## src/rtl/blram_arbiter.sv

```systemverilog
// blram_arbiter: shares one single-port block RAM between the CPU port (ch0)
// and a host/debug loader (ch1); round-robin with a bounded atomic lock.
module blram_arbiter #(
    parameter int ADDR_W   = 6,
    parameter int DATA_W   = 10,
    parameter int LOCK_MAX = 16
) (
    input  logic              clk,
    input  logic              rst,
    input  logic              req0,
    input  logic              we0,
    input  logic              lock0,
    input  logic [ADDR_W-1:0] addr0,
    input  logic [DATA_W-1:0] wdata0,
    output logic              gnt0,
    output logic              rvalid0,
    input  logic              req1,
    input  logic              we1,
    input  logic              lock1,
    input  logic [ADDR_W-1:0] addr1,
    input  logic [DATA_W-1:0] wdata1,
    output logic              gnt1,
    output logic              rvalid1,
    output logic [DATA_W-1:0] rdata,
    output logic              mem_we,
    output logic [ADDR_W-1:0] mem_addr,
    output logic [DATA_W-1:0] mem_wdata,
    input  logic [DATA_W-1:0] mem_rdata,
    output logic              lock_active,
    output logic              lock_owner
);

    localparam int CNT_W = (LOCK_MAX < 1) ? 1 : $clog2(LOCK_MAX + 1);

    localparam logic [CNT_W-1:0] CNT_ONE = CNT_W'(1);
    localparam logic [CNT_W-1:0] CNT_LIM = CNT_W'(LOCK_MAX);
    localparam logic [CNT_W-1:0] CNT_SAT = {CNT_W{1'b1}};

    localparam logic ST_UNLOCKED = 1'b0;
    localparam logic ST_LOCKED   = 1'b1;

    logic             state_q;
    logic             owner_q;
    logic             ptr_q;
    logic [CNT_W-1:0] cnt_q;
    logic [1:0]       blk_q;
    logic             rv0_q;
    logic             rv1_q;

    logic       elig0;
    logic       elig1;
    logic       owner_lock;
    logic       sel_lock;
    logic       sel_blk;
    logic       release_req;
    logic       timeout;
    logic       acquire;
    logic [1:0] blk_nxt;

    // While locked only the owner may be granted, even if it is idle.
    always_comb begin
        elig0 = ~rst & req0 &
                ((state_q == ST_UNLOCKED) | (owner_q == 1'b0));
        elig1 = ~rst & req1 &
                ((state_q == ST_UNLOCKED) | (owner_q == 1'b1));
        gnt0  = elig0 & (~elig1 | ptr_q);
        gnt1  = elig1 & (~elig0 | ~ptr_q);
    end

    always_comb begin
        mem_we    = 1'b0;
        mem_addr  = '0;
        mem_wdata = '0;
        unique case (1'b1)
            gnt0: begin
                mem_we    = we0;
                mem_addr  = addr0;
                mem_wdata = wdata0;
            end
            gnt1: begin
                mem_we    = we1;
                mem_addr  = addr1;
                mem_wdata = wdata1;
            end
            default: ;
        endcase
    end

    always_comb begin
        owner_lock  = owner_q ? lock1 : lock0;
        sel_lock    = gnt1 ? lock1 : lock0;
        sel_blk     = gnt1 ? blk_q[1] : blk_q[0];
        release_req = (state_q == ST_LOCKED) & ~owner_lock;
        timeout     = (state_q == ST_LOCKED) & owner_lock &
                      (LOCK_MAX != 0) & (cnt_q == CNT_LIM);
        acquire     = (state_q == ST_UNLOCKED) & (gnt0 | gnt1) &
                      sel_lock & ~sel_blk;
        // A timed-out owner stays barred until it drops its lock line.
        blk_nxt[0]  = (timeout & ~owner_q) | (blk_q[0] & lock0);
        blk_nxt[1]  = (timeout & owner_q) | (blk_q[1] & lock1);
    end

    always_ff @(posedge clk) begin
        if (rst) begin
            state_q <= ST_UNLOCKED;
            owner_q <= 1'b0;
            ptr_q   <= 1'b1;
            cnt_q   <= '0;
            blk_q   <= '0;
            rv0_q   <= 1'b0;
            rv1_q   <= 1'b0;
        end else begin
            rv0_q <= gnt0 & ~we0;
            rv1_q <= gnt1 & ~we1;
            blk_q <= blk_nxt;
            if (timeout) begin
                ptr_q <= owner_q;
            end else if (gnt0 | gnt1) begin
                ptr_q <= gnt1;
            end
            case (state_q)
                ST_UNLOCKED: begin
                    if (acquire) begin
                        state_q <= ST_LOCKED;
                        owner_q <= gnt1;
                        cnt_q   <= CNT_ONE;
                    end
                end
                ST_LOCKED: begin
                    if (release_req | timeout) begin
                        state_q <= ST_UNLOCKED;
                        cnt_q   <= '0;
                    end else if (cnt_q != CNT_SAT) begin
                        cnt_q <= cnt_q + CNT_ONE;
                    end
                end
                default: state_q <= ST_UNLOCKED;
            endcase
        end
    end

    // Read data is a straight pass-through; rvalidN says whose it is.
    assign rdata       = mem_rdata;
    assign rvalid0     = rv0_q & ~rst;
    assign rvalid1     = rv1_q & ~rst;
    assign lock_active = state_q;
    assign lock_owner  = owner_q;

endmodule

```

## config.mk

```make
export PLATFORM = asap7
export DESIGN_NAME = blram_arbiter
export DESIGN_NICKNAME = d
export VERILOG_FILES = /design/src/rtl/blram_arbiter.sv
export SDC_FILE = /design/constraint.sdc
export NUM_CORES = 1
export LEC_CHECK = 0
export ABC_AREA = 1
export BUFFER_PORTS_ARGS = -buffer_cell BUFx2_ASAP7_75t_R
export CORE_MARGIN = 1.2
export CORE_UTILIZATION = 38
export CORNER = BC
export DETAILED_ROUTE_END_ITERATION = 8
export MAX_ROUTING_LAYER = M5
export PLACE_DENSITY = 0.78
export SLEW_MARGIN = 20
export SYNTH_ARGS = -nofsm -noshare
export SYNTH_HDL_FRONTEND = slang
export SYNTH_SLANG_ARGS = --single-unit
```

## constraint.sdc

```tcl
# times in ps, capacitances in fF
create_clock -name clk -period 200 [get_ports clk]
set_clock_uncertainty 15 [all_clocks]
set_input_delay 10 -clock clk [delete_from_list [all_inputs] [get_ports clk]]
set_output_delay 10 -clock clk [all_outputs]
set_load 1 [all_outputs]
```

==> results of run 1 <==
==> area by class of cell <==
type | instances | area, sq um | area share
Sequential cell | 12 | 3.53 | 0.160
Tap cell | 44 | 1.28 | 0.0583
Multi-Input combinational cell | 80 | 9.19 | 0.417
Timing Repair Buffer | 87 | 6.87 | 0.312
Clock buffer | 4 | 0.335 | 0.0152
Inverter | 15 | 0.802 | 0.0364
==> metrics by stage <==
step           hold slack, ps  setup TNS (ps)
2_1_floorplan          -0.310               0
3_3_place_gp             5.02               0
3_5_place_dp             5.02               0
4_1_cts                  1.92            -140
5_1_grt                  2.96            -347
6_report                 2.07            -205
==> final timing paths <==
check,from,to,slack (ps),cells after the start
worst min register to register,cnt_q[0],cnt_q[0],28,1
worst max-delay path,lock_active,mem_wdata[0],-12,6
worst max register to register,lock_active,cnt_q[3],-6,10
worst min-delay path,rst,cnt_q[1],2,4
==> timing repair <==
| item | 4_1_cts | 5_1_grt |
|---|---|---|
| pin swaps | 1 | 8 |
| setup buffers | 5 | 3 |
| hold buffers | 10 | 0 |
| endpoints found under the setup margin | 19 | 21 |
| endpoints found under the hold margin | 12 | 0 |
| gates resized for setup | 20 | 10 |
| cloned | 1 | 2 |
==> registers in the layout, indices dropped and copies added (netlist names) <==
name and cells:
blk_q 2, lock_active 1, lock_owner 1, rv1_q 1, cnt_q 5, rv0_q 1
ptr_q 1
==> routing by layer <==
layer  global-route usage  share of wire  wire length (microns)
M2                  0.113           0.30                    120
M3                  0.142           0.47                    189
M4                 0.0254          0.079                     32
M5                 0.0427           0.16                     63
M6                      -              0                      0
M7                      -              0                      0
==> synthesized netlist by cell type, drive strengths merged (3+ instances only) <==
| master | instances |
|---|---|
| OAI21 | 3 |
| AO22 | 17 |
| NOR2 | 12 |
| NAND2 | 12 |
| AOI21 | 8 |
| AND2 | 10 |
| DFFHQN | 12 |
| INV | 15 |
| BUF | 14 |
==> kinds of logic after synthesis <==
family                 count (synthesis)  share of synthesized area
buffers and inverters                 29                      0.144
AO/OA/AOI/OAI                         35                      0.303
XOR/XNOR                               1                     0.0113
flip-flops                            12                      0.246
AND/OR/NAND/NOR                       42                      0.295
==> power by group through the flow <==
stage / registers [mW] / clock network, mW / logic (mW)
after floorplan: 0.102 / 0 / 0.0524
after global placement: 0.102 / 0 / 0.0841
after detailed placement: 0.102 / 0 / 0.0852
after CTS: 0.0989 / 0.0632 / 0.0994
after global routing: 0.0991 / 0.0664 / 0.112
final: 0.0990 / 0.0624 / 0.107
==> worst max-delay path, delay by kind of cell (launching register included) <==
kind	cells	cell delay [ps]
flops	1	52
compound gates	2	36
buf+inv	2	34
simple gates	2	33
==> results.md, run 1 <==
* Outcome: finished, violations left
* Violated checks: negative setup slack
* Sw Share at 0.297
* Part of the power in registers at 0.368
* Initial detailed-routing violation count at 5
* Synth area leader: DFFHQNx1
* Yosys reg bits at 12
* Most frequent cells in the layout: 58 x BUFx2, 31 x BUFx3, 12 x INVx1, 12 x AO22x1
* Register area share after synthesis at 0.246
* Post-Syn Instances at 119
* Pwr Total at 269 uW
* Row Count at 22
* Rel. slew slack at 0.872
* Slew @ Worst Pin at 40.9 ps
* Post-synth top flop: DFFHQNx1
* CP max stage cell: DFFHQNx2
* WL/cell at 1.67 microns
* Antenna cells at 0
* Area Overhead vs Synth at 54.6%
* Root buf cell: BUFx2
* Die ar. at 72.6 sq um
* Die Y at 8.52 microns
* Detailed Route WL at 405 microns
* # H-tree levels at 1
* Vias in the first global route at 1,410
* CP Capture Type: output port
* Ys Warns at 1
* Final Hold Viols at 0
* Worst Path Arrival at approximately 190 ps
* Initial DRT Pass Iterations at 2
* Critical-path cell list: NOR2x2, NOR2x2, AOI21x1, BUFx3, AO22x1, BUFx3
* Fin cells at 242
* Initial Util at 0.396
* Worst Path Max Fanout at 9
* Leak pwr at 13.7 nW
* Cell internal pwr at 189 uW
* Worst IR Drop VDD at 2840 uV
* GRT Util Overall at 0.0863
* Clock slew at reported path FFs at 17 ps
* Filler cell count at between 150 and 200
* Max Cap Violations at 0
* Largest net degree at the start of global routing at 20
* Syn_area_per_cell at 0.120 sq um
* Vias at 1,426
* Comb pwr share at 0.399
* CTS tree: built
* DP Worst Slack at ~4.3 ps
* Placed Cells at roughly 220
* Setup crit start kind: register
* Clock Sinks at 12
* CTS Buf Count at 3
* Post-Syn Area at 14.2 sq um
* Die width at 8.52 microns
* DR DRC count at 0
* Clk Latency, worst-skew pair at 30 ps
* Fin worst setup slack at -12.3 ps
* Share of layout cells above drive strength 1 at 0.631
* Setup-failing EPs final at 23
* PortBufs at 62
* Synth area leaders: DFFHQNx1 25%, AO22x1 16%, AOI21x1 6.6%
* # IOs at 83
* Final instance area at 22.0 sq um
* Power share of the clock group at 0.232
* Worst min-delay path class: primary input to register
* Most common cell after layout, fill and taps aside: BUFx2
* Via/cell ratio at about 6
* Placer Congestion at ~0.56
* F_max at 4.71 GHz
* Slowest stage delay, CP at 52 ps
* Syn nets at 169
* First-pass GRT wire length at 605 microns
* Detail Route Antenna Nets at 0
* Crit path time final at 212 ps
* Area after DPL at 19.3 sq um
* Post-synth ARST share at 0
* Psw at 79.8 uW
* Layout Utilization at 0.612
* DPL Wire Length at 310 microns
* RSZ-0062 raised after global routing: yes
* PwrDens at 12,200 nW/um^2
* Synth unique cells at 28
* Overflow after GRT at 0
* # nets final at 249
* Top-area cell type share of the netlist area at 0.246
* Fin. max-slew vios at 0
* Bufs on Longest Clock Path at 2
* Core Box Area at ~36 sq um
* Critical Path RT at around 180 ps
* Final period utilization at 1.06
* WS Path Type: register to output port
(Power assumes the default switching activity.)
==> inputs of run 2 (changes only) <==
--- a/config.mk
+++ b/config.mk
@@ -6,13 +6,14 @@
 export NUM_CORES = 1
 export LEC_CHECK = 0
 export ABC_AREA = 1
-export BUFFER_PORTS_ARGS = -buffer_cell BUFx2_ASAP7_75t_R
 export CORE_MARGIN = 1.2
-export CORE_UTILIZATION = 38
+export CORE_UTILIZATION = 55
 export CORNER = BC
+export CTS_CLUSTER_DIAMETER = 25
 export DETAILED_ROUTE_END_ITERATION = 8
+export DONT_BUFFER_PORTS = 1
 export MAX_ROUTING_LAYER = M5
-export PLACE_DENSITY = 0.78
+export PLACE_DENSITY = 0.76
 export SLEW_MARGIN = 20
 export SYNTH_ARGS = -nofsm -noshare
 export SYNTH_HDL_FRONTEND = slang
==> run 2 against run 1 <==
The run still ends with negative setup slack unresolved. Cell count is 25% lower. Setup slack better by 10 ps. Hold slack lost 0.64 ps. Core utilization increased by 12 points. Register-to-register slack improved by 5 ps. Cell area down 19%. Via count down 16%. Non-clock buffer count down 53. Sequential share of layout area increased by 3.8 points. Combinational power is 31% lower. Highest routed layer unchanged.
==> results.md, run 2 (synthesized netlist as in run 1, its figures left out) <==
* Grt M2 use at 0.132 (was 0.113)
* GRT Util Overall at 0.107 (was 0.0863)
* Largest net degree at the start of global routing at 12 (was 20)
* First-pass GRT wire length at 587 microns (was 605 microns)
* Worst path most repeated cell: NOR2x2
* Critical Path RT at 175 ps (about the same)
* Crit path time final at 202 ps (was 212 ps)
* Vias at 1,203 (was 1,426)
* Vias in the first global route at 1,191 (was 1,410)
* Worst setup path startpoint: lock_owner (was lock_active)
* RSZ-0062 raised after global routing: yes (unchanged)
* Largest regs: cnt_q x5, blk_q x2 (unchanged)
* Fin. max-slew vios at 0 (unchanged)
* Global-route layer with the greatest usage: M3 (unchanged)
* F_max at 4.94 GHz (was 4.71 GHz)
* Root buf cell: BUFx2 (unchanged)
* Flop2flop setup slack at -0.9 ps (was -6 ps)
* M3 Usage GRT at 0.158 (was 0.142)
* M4 Use GR at 0.0420 (was 0.0254)
* WL/cell at 2.16 microns (was 1.67 microns)
* CP max stage cell: DFFHQNx2 (unchanged)
* Multi-input gate area in the final layout at 9.19 sq um (unchanged)
* Placer Congestion at 0.510 (was 0.560)
* Most flop-heavy register: cnt_q (unchanged)
* Most common cell after layout, fill and taps aside: BUFx2 (unchanged)
* # IOs at 83 (unchanged)
* Slew @ Worst Pin at 42.5 ps (was 40.9 ps)
* Fin cells at 181 (was 242)
* Row Count at 18 (was 22)
* Hold path startpoint: we1 (was rst)
* Slowest stage delay, CP at 54 ps (was 52 ps)
* # H-tree levels at 1 (unchanged)
* Antenna cells at 0 (unchanged)
* Worst IR Drop VDD at 6220 uV (was 2840 uV)
* Clk Latency, worst-skew pair at 31 ps (was 30 ps)
* Worst min-delay path class: primary input to register (unchanged)
* Overflow after GRT at 0 (unchanged)
* Sum Neg Setup Slack at -13.2 ps (was -205 ps)
* Rel. slew slack at 0.867 (was 0.872)
* Detailed Route WL at 391 microns (was 405 microns)
* Initial DRT Pass Iterations at 3 (was 2)
* Core Box Area at 24.4 sq um (was 35.9 sq um)
* CTS tree: built (unchanged)
* Max FFs per register at 5 (unchanged)
* Final period utilization at 1.01 (was 1.06)
* Detail Route Antenna Nets at 0 (unchanged)
* PortBufs at 0 (was 62)
* Filler cell count at 113 (was 192)
* DPL Wire Length at 279 microns (was 310 microns)
* Layout Utilization at 0.728 (was 0.612)
* DR DRC count at 0 (unchanged)
* Worst Path Arrival at 177 ps (was 187 ps)
* Die Y at 7.49 microns (was 8.52 microns)
* Worst Path Max Fanout at 4 (was 9)
* Fin worst setup slack at -2.34 ps (was -12.3 ps)
* Initial detailed-routing violation count at 5 (unchanged)
* FF+latch area at 3.53 sq um (unchanged)
* RR Startpoint: lock_active (unchanged)
* Area Overhead vs Synth at 24.8% (was 54.6%)
* Clock Sinks at 12 (unchanged)
* PwrDens at 13,400 nW/um^2 (was 12,200 nW/um^2)
* R2r endpoint: cnt_q[3] (unchanged)
* Hold endpoint: rv1_q (was cnt_q[1])
* Die width at 7.49 microns (was 8.52 microns)
* Reg2Reg Depth at 9 (was 10)
* Die ar. at 56.0 sq um (was 72.6 sq um)
* WS Path Type: register to output port (unchanged)
* Setup crit start kind: register (unchanged)
* Placed Cells at 147 (was 217)
* Most frequent cells in the layout: 24 x BUFx2, 11 x INVx1, 10 x AND2x2, 10 x DFFHQNx1, 10 x BUFx3 (was 58 x BUFx2, 31 x BUFx3, 12 x INVx1, 12 x AO22x1)
* Via/cell ratio at 6.65 (was 5.89)
* CP Capture Type: output port (unchanged)
* CTS Buf Count at 3 (unchanged)
* Violated checks: negative setup slack (unchanged)
* # nets final at 196 (was 249)
* Hold Path Stages at 5 (was 4)
* Leak pwr at 11.2 nW (was 13.7 nW)
* Final Hold Viols at 0 (unchanged)
* Max Cap Violations at 0 (unchanged)
* Bufs on Longest Clock Path at 2 (unchanged)
* Outcome: finished, violations left (unchanged)
* Critical-path cell list: NOR2x2, NOR2x2, BUFx3, AO21x1, AO22x1 (was NOR2x2, NOR2x2, AOI21x1, BUFx3, AO22x1, BUFx3)
* Setup-failing EPs final at 17 (was 23)
* Share of layout cells above drive strength 1 at 0.524 (was 0.631)
* Clock slew at reported path FFs at 18 ps (was 17 ps)
* Initial Util at 0.583 (was 0.396)
## run 2: changes by cell type in the layout (fill, tap and decap cells not counted), sizes merged
cell  before  now
BUF       91   38
## run 2: repair_timing
action                                  in CTS  in global routing
setup buffers                                5                  1
pin swaps                                   13                  8
cloned                                       3                  0
resized for setup                           14                  3
endpoints found under the hold margin       12                  1
hold buffers                                20                  1
endpoints found under the setup margin      17                 22
## run 2: per-layer routing
metal | vias up | wire, microns
M3 | 112 | 173
M1 | 449 | -
M2 | 569 | 105
M6 | 0 | 0
M7 | - | 0
M4 | 73 | 43
M5 | 0 | 69
## run 2: critical path: cells and delay by family (launching register included)
| kind | cells | cell delay [ps] |
|---|---|---|
| AO/OA/AOI/OAI | 2 | 44 |
| flip-flops | 1 | 54 |
| AND/OR/NAND/NOR | 2 | 32 |
| buffers and inverters | 1 | 15 |
## run 2: layout make-up
| type | instances | share of cell area |
|---|---|---|
| clock buffer | 4 | 0.0189 |
| inverter | 15 | 0.0460 |
| multi-input combinational | 80 | 0.517 |
| sequential | 12 | 0.199 |
| tap | 36 | 0.0591 |
| timing repair buffer | 34 | 0.160 |
## run 2: how the worst max path moves through the flow
stage | endpoint | cells past startpoint
4_1_cts | mem_wdata[5] | 5
2_1_floorplan | cnt_q[1] | 9
3_5_place_dp | cnt_q[3] | 9
5_1_grt | mem_we | 5
6_report | mem_we | 5
3_3_place_gp | cnt_q[4] | 9
## run 2: where the power goes
part	total, mW	internal (mW)	switching [mW]
Combinational	0.0740	0.0370	0.0369
Clock	0.0645	0.0322	0.0323
Sequential	0.0988	0.0948	0.00405
## run 2: per-stage QoR
stage                     hold WS, ps  power, mW  instance area, sq um  setup slack (ps)
after floorplan                -0.310      0.154                  14.2              3.43
after global placement          -9.01      0.151                  14.6              4.70
after detailed placement        -8.92      0.152                  14.6              2.71
after CTS                       0.984      0.234                  17.5            -0.975
after global routing             1.12      0.244                  17.8             -9.78
final                            1.43      0.237                  17.8             -2.34
==> inputs of run 3 (changes only) <==
--- a/config.mk
+++ b/config.mk
@@ -7,13 +7,12 @@
 export LEC_CHECK = 0
 export ABC_AREA = 1
 export CORE_MARGIN = 1.2
-export CORE_UTILIZATION = 55
+export CORE_UTILIZATION = 27
 export CORNER = BC
 export CTS_CLUSTER_DIAMETER = 25
 export DETAILED_ROUTE_END_ITERATION = 8
 export DONT_BUFFER_PORTS = 1
 export MAX_ROUTING_LAYER = M5
-export PLACE_DENSITY = 0.76
 export SLEW_MARGIN = 20
 export SYNTH_ARGS = -nofsm -noshare
 export SYNTH_HDL_FRONTEND = slang
==> run 3 against run 2 <==
The flow still finishes with violations (negative setup slack). Cell count rose by 12%. Register-to-register slack improved by 2 ps. Critical path depth did not move. Sequential power barely moved. Total power fell by 1.9%. Clock-buffer cell count did not move. Die area rose by 66%. Fmax barely moved. Critical path type unchanged.
==> results.md, run 3 (synthesized netlist as in run 1, its figures left out) <==
* Setup crit start kind: register (unchanged)
* Worst IR Drop VDD at 1780 uV (was 6220 uV)
* Initial detailed-routing violation count at 13 (was 5)
* Filler cell count at 257 (was 113)
* Setup-failing EPs final at 17 (unchanged)
* Worst path most repeated cell: NOR2x2 (unchanged)
* Largest regs: cnt_q x5, blk_q x2 (unchanged)
* Critical-path cell list: NOR2x2, NOR2x2, AOI21x1, BUFx6f, AO22x1 (was NOR2x2, NOR2x2, BUFx3, AO21x1, AO22x1)
* DPL Wire Length at 300 microns (was 279 microns)
* Violated checks: negative setup slack (unchanged)
* Outcome: finished, violations left (unchanged)
* Overflow after GRT at 0 (unchanged)
* DP Worst Slack at 0.484 ps (was 2.71 ps)
* Fin worst setup slack at -2.49 ps (was -2.34 ps)
* Final period utilization at 1.01 (about the same)
* Initial Util at 0.282 (was 0.583)
* Worst Path Max Fanout at 11 (was 4)
* # IOs at 83 (unchanged)
* Clock slew at reported path FFs at 18 ps (about the same)
* Most common cell after layout, fill and taps aside: BUFx2 (unchanged)
* Vias in the first global route at 1,214 (was 1,191)
* DRT M2 WL at 144 microns (was 105 microns)
* Placer Congestion at 0.646 (was 0.510)
* PwrDens at 12,500 nW/um^2 (was 13,400 nW/um^2)
* Fin. max-slew vios at 0 (unchanged)
* M3 WL at 172 microns (was 173 microns)
* Detail Route Antenna Nets at 0 (unchanged)
* Slew @ Worst Pin at 40.7 ps (was 42.5 ps)
* DR DRC count at 0 (unchanged)
* Die width at 9.66 microns (was 7.49 microns)
* # nets final at 201 (was 196)
* Bufs on Longest Clock Path at 2 (unchanged)
* Critical Path RT at 175 ps (about the same)
* # H-tree levels at 1 (unchanged)
* Crit path time final at 202 ps (about the same)
* Die ar. at 93.3 sq um (was 56.0 sq um)
* Detailed Route WL at 421 microns (was 391 microns)
* F_max at 4.94 GHz (about the same)
* Most flop-heavy register: cnt_q (unchanged)
* Hold Path Stages at 4 (was 5)
* Leak pwr at 11.5 nW (was 11.2 nW)
* Clk Latency, worst-skew pair at 31 ps (about the same)
* Slowest stage delay, CP at 53 ps (was 54 ps)
* Max FFs per register at 5 (unchanged)
* Worst Path Arrival at 177 ps (about the same)
* Core Box Area at 50.4 sq um (was 24.4 sq um)
* CTS Buf Count at 3 (unchanged)
* WS Path Type: register to output port (unchanged)
* First-pass GRT wire length at 616 microns (was 587 microns)
* Area Overhead vs Synth at 30.4% (was 24.8%)
* Largest net degree at the start of global routing at 12 (unchanged)
* Antenna cells at 0 (unchanged)
* WL M4 at 68 microns (was 43 microns)
* CP Capture Type: output port (unchanged)
* Final Hold Viols at 0 (unchanged)
* Die Y at 9.66 microns (was 7.49 microns)
* Share of layout cells above drive strength 1 at 0.513 (was 0.524)
* CTS tree: built (unchanged)
* WL/cell at 2.08 microns (was 2.16 microns)
* Initial DRT Pass Iterations at 4 (was 3)
* GRT Util Overall at 0.0707 (was 0.107)
* Worst min-delay path class: primary input to register (unchanged)
* Most frequent cells in the layout: 24 x BUFx2, 17 x BUFx3, 12 x INVx1, 12 x AO22x1 (was 24 x BUFx2, 11 x INVx1, 10 x AND2x2, 10 x DFFHQNx1, 10 x BUFx3)
* PortBufs at 0 (unchanged)
* Hold_ws at 2.02 ps (was 1.43 ps)
* Layout Utilization at 0.368 (was 0.728)
* Vias at 1,164 (was 1,203)
* Rel. slew slack at 0.873 (was 0.867)
* Root buf cell: BUFx2 (unchanged)
* RSZ-0062 raised after global routing: yes (unchanged)
* Reg2Reg Depth at 8 (was 9)
* Via/cell ratio at 5.76 (was 6.65)
* CP max stage cell: DFFHQNx2 (unchanged)
* Row Count at 26 (was 18)
* Max Cap Violations at 0 (unchanged)
* Clock Sinks at 12 (unchanged)
## run 3: report_power, final
part           total, mW  switching, mW  leakage, nW  internal (mW)
Clock             0.0583         0.0317        0.174         0.0266
Combinational     0.0757         0.0375         9.33         0.0382
Sequential        0.0988        0.00403         2.03         0.0948
Total              0.233         0.0732         11.5          0.160
## run 3: critical path: cells and delay by family (launching register included)
| kind | cells | cell delay (ps) |
|---|---|---|
| flip-flops | 1 | 53 |
| AND/OR/NAND/NOR | 2 | 32 |
| buffers and inverters | 1 | 18 |
| AO/OA/AOI/OAI | 2 | 39 |
## run 3: timing repair
| action | 4_1_cts | 5_1_grt |
|---|---|---|
| cloned | 3 | 0 |
| hold buffers | 14 | 6 |
| resized for setup | 8 | 5 |
| setup buffers | 10 | 2 |
| hold endpoints to repair | 12 | 5 |
| setup endpoints to repair | 17 | 23 |
| pin swaps | 14 | 6 |
## run 3: per-layer routing
| layer | GRT usage | share of wire |
|---|---|---|
| M3 | 0.0985 | 0.41 |
| M6 | - | 0 |
| M7 | - | 0 |
| M4 | 0.0405 | 0.16 |
| M5 | 0.0225 | 0.083 |
| M2 | 0.106 | 0.34 |
## run 3: final timing paths
| kind | startpoint | to | slack [ps] |
|---|---|---|---|
| worst max register to register | lock_active | cnt_q[3] | 0.9 |
| worst min-delay path | lock0 | blk_q[0] | 2 |
| worst max-delay path | lock_owner | mem_wdata[6] | -2 |
| worst min register to register | cnt_q[0] | cnt_q[0] | 27 |
## run 3: per-stage QoR
| step | TNS [ps] | total power, mW | area [sq um] | cells |
|---|---|---|---|---|
| 3_3_place_gp | 0 | 0.153 | 15.1 | 164 |
| 2_1_floorplan | 0 | 0.154 | 14.2 | 119 |
| 3_5_place_dp | 0 | 0.153 | 15.1 | 164 |
| 4_1_cts | -58.3 | 0.227 | 18.0 | 195 |
| 6_report | -23.5 | 0.233 | 18.6 | 202 |
| 5_1_grt | -191 | 0.242 | 18.6 | 202 |
## run 3: area by class of cell
cell class | count | area (sq um) | share of cell area
clock buffer | 4 | 0.292 | 0.0157
multi-input combinational | 80 | 9.19 | 0.495
tap | 52 | 1.52 | 0.0817
sequential | 12 | 3.53 | 0.190
timing repair buffer | 39 | 3.24 | 0.174
inverter | 15 | 0.802 | 0.0432
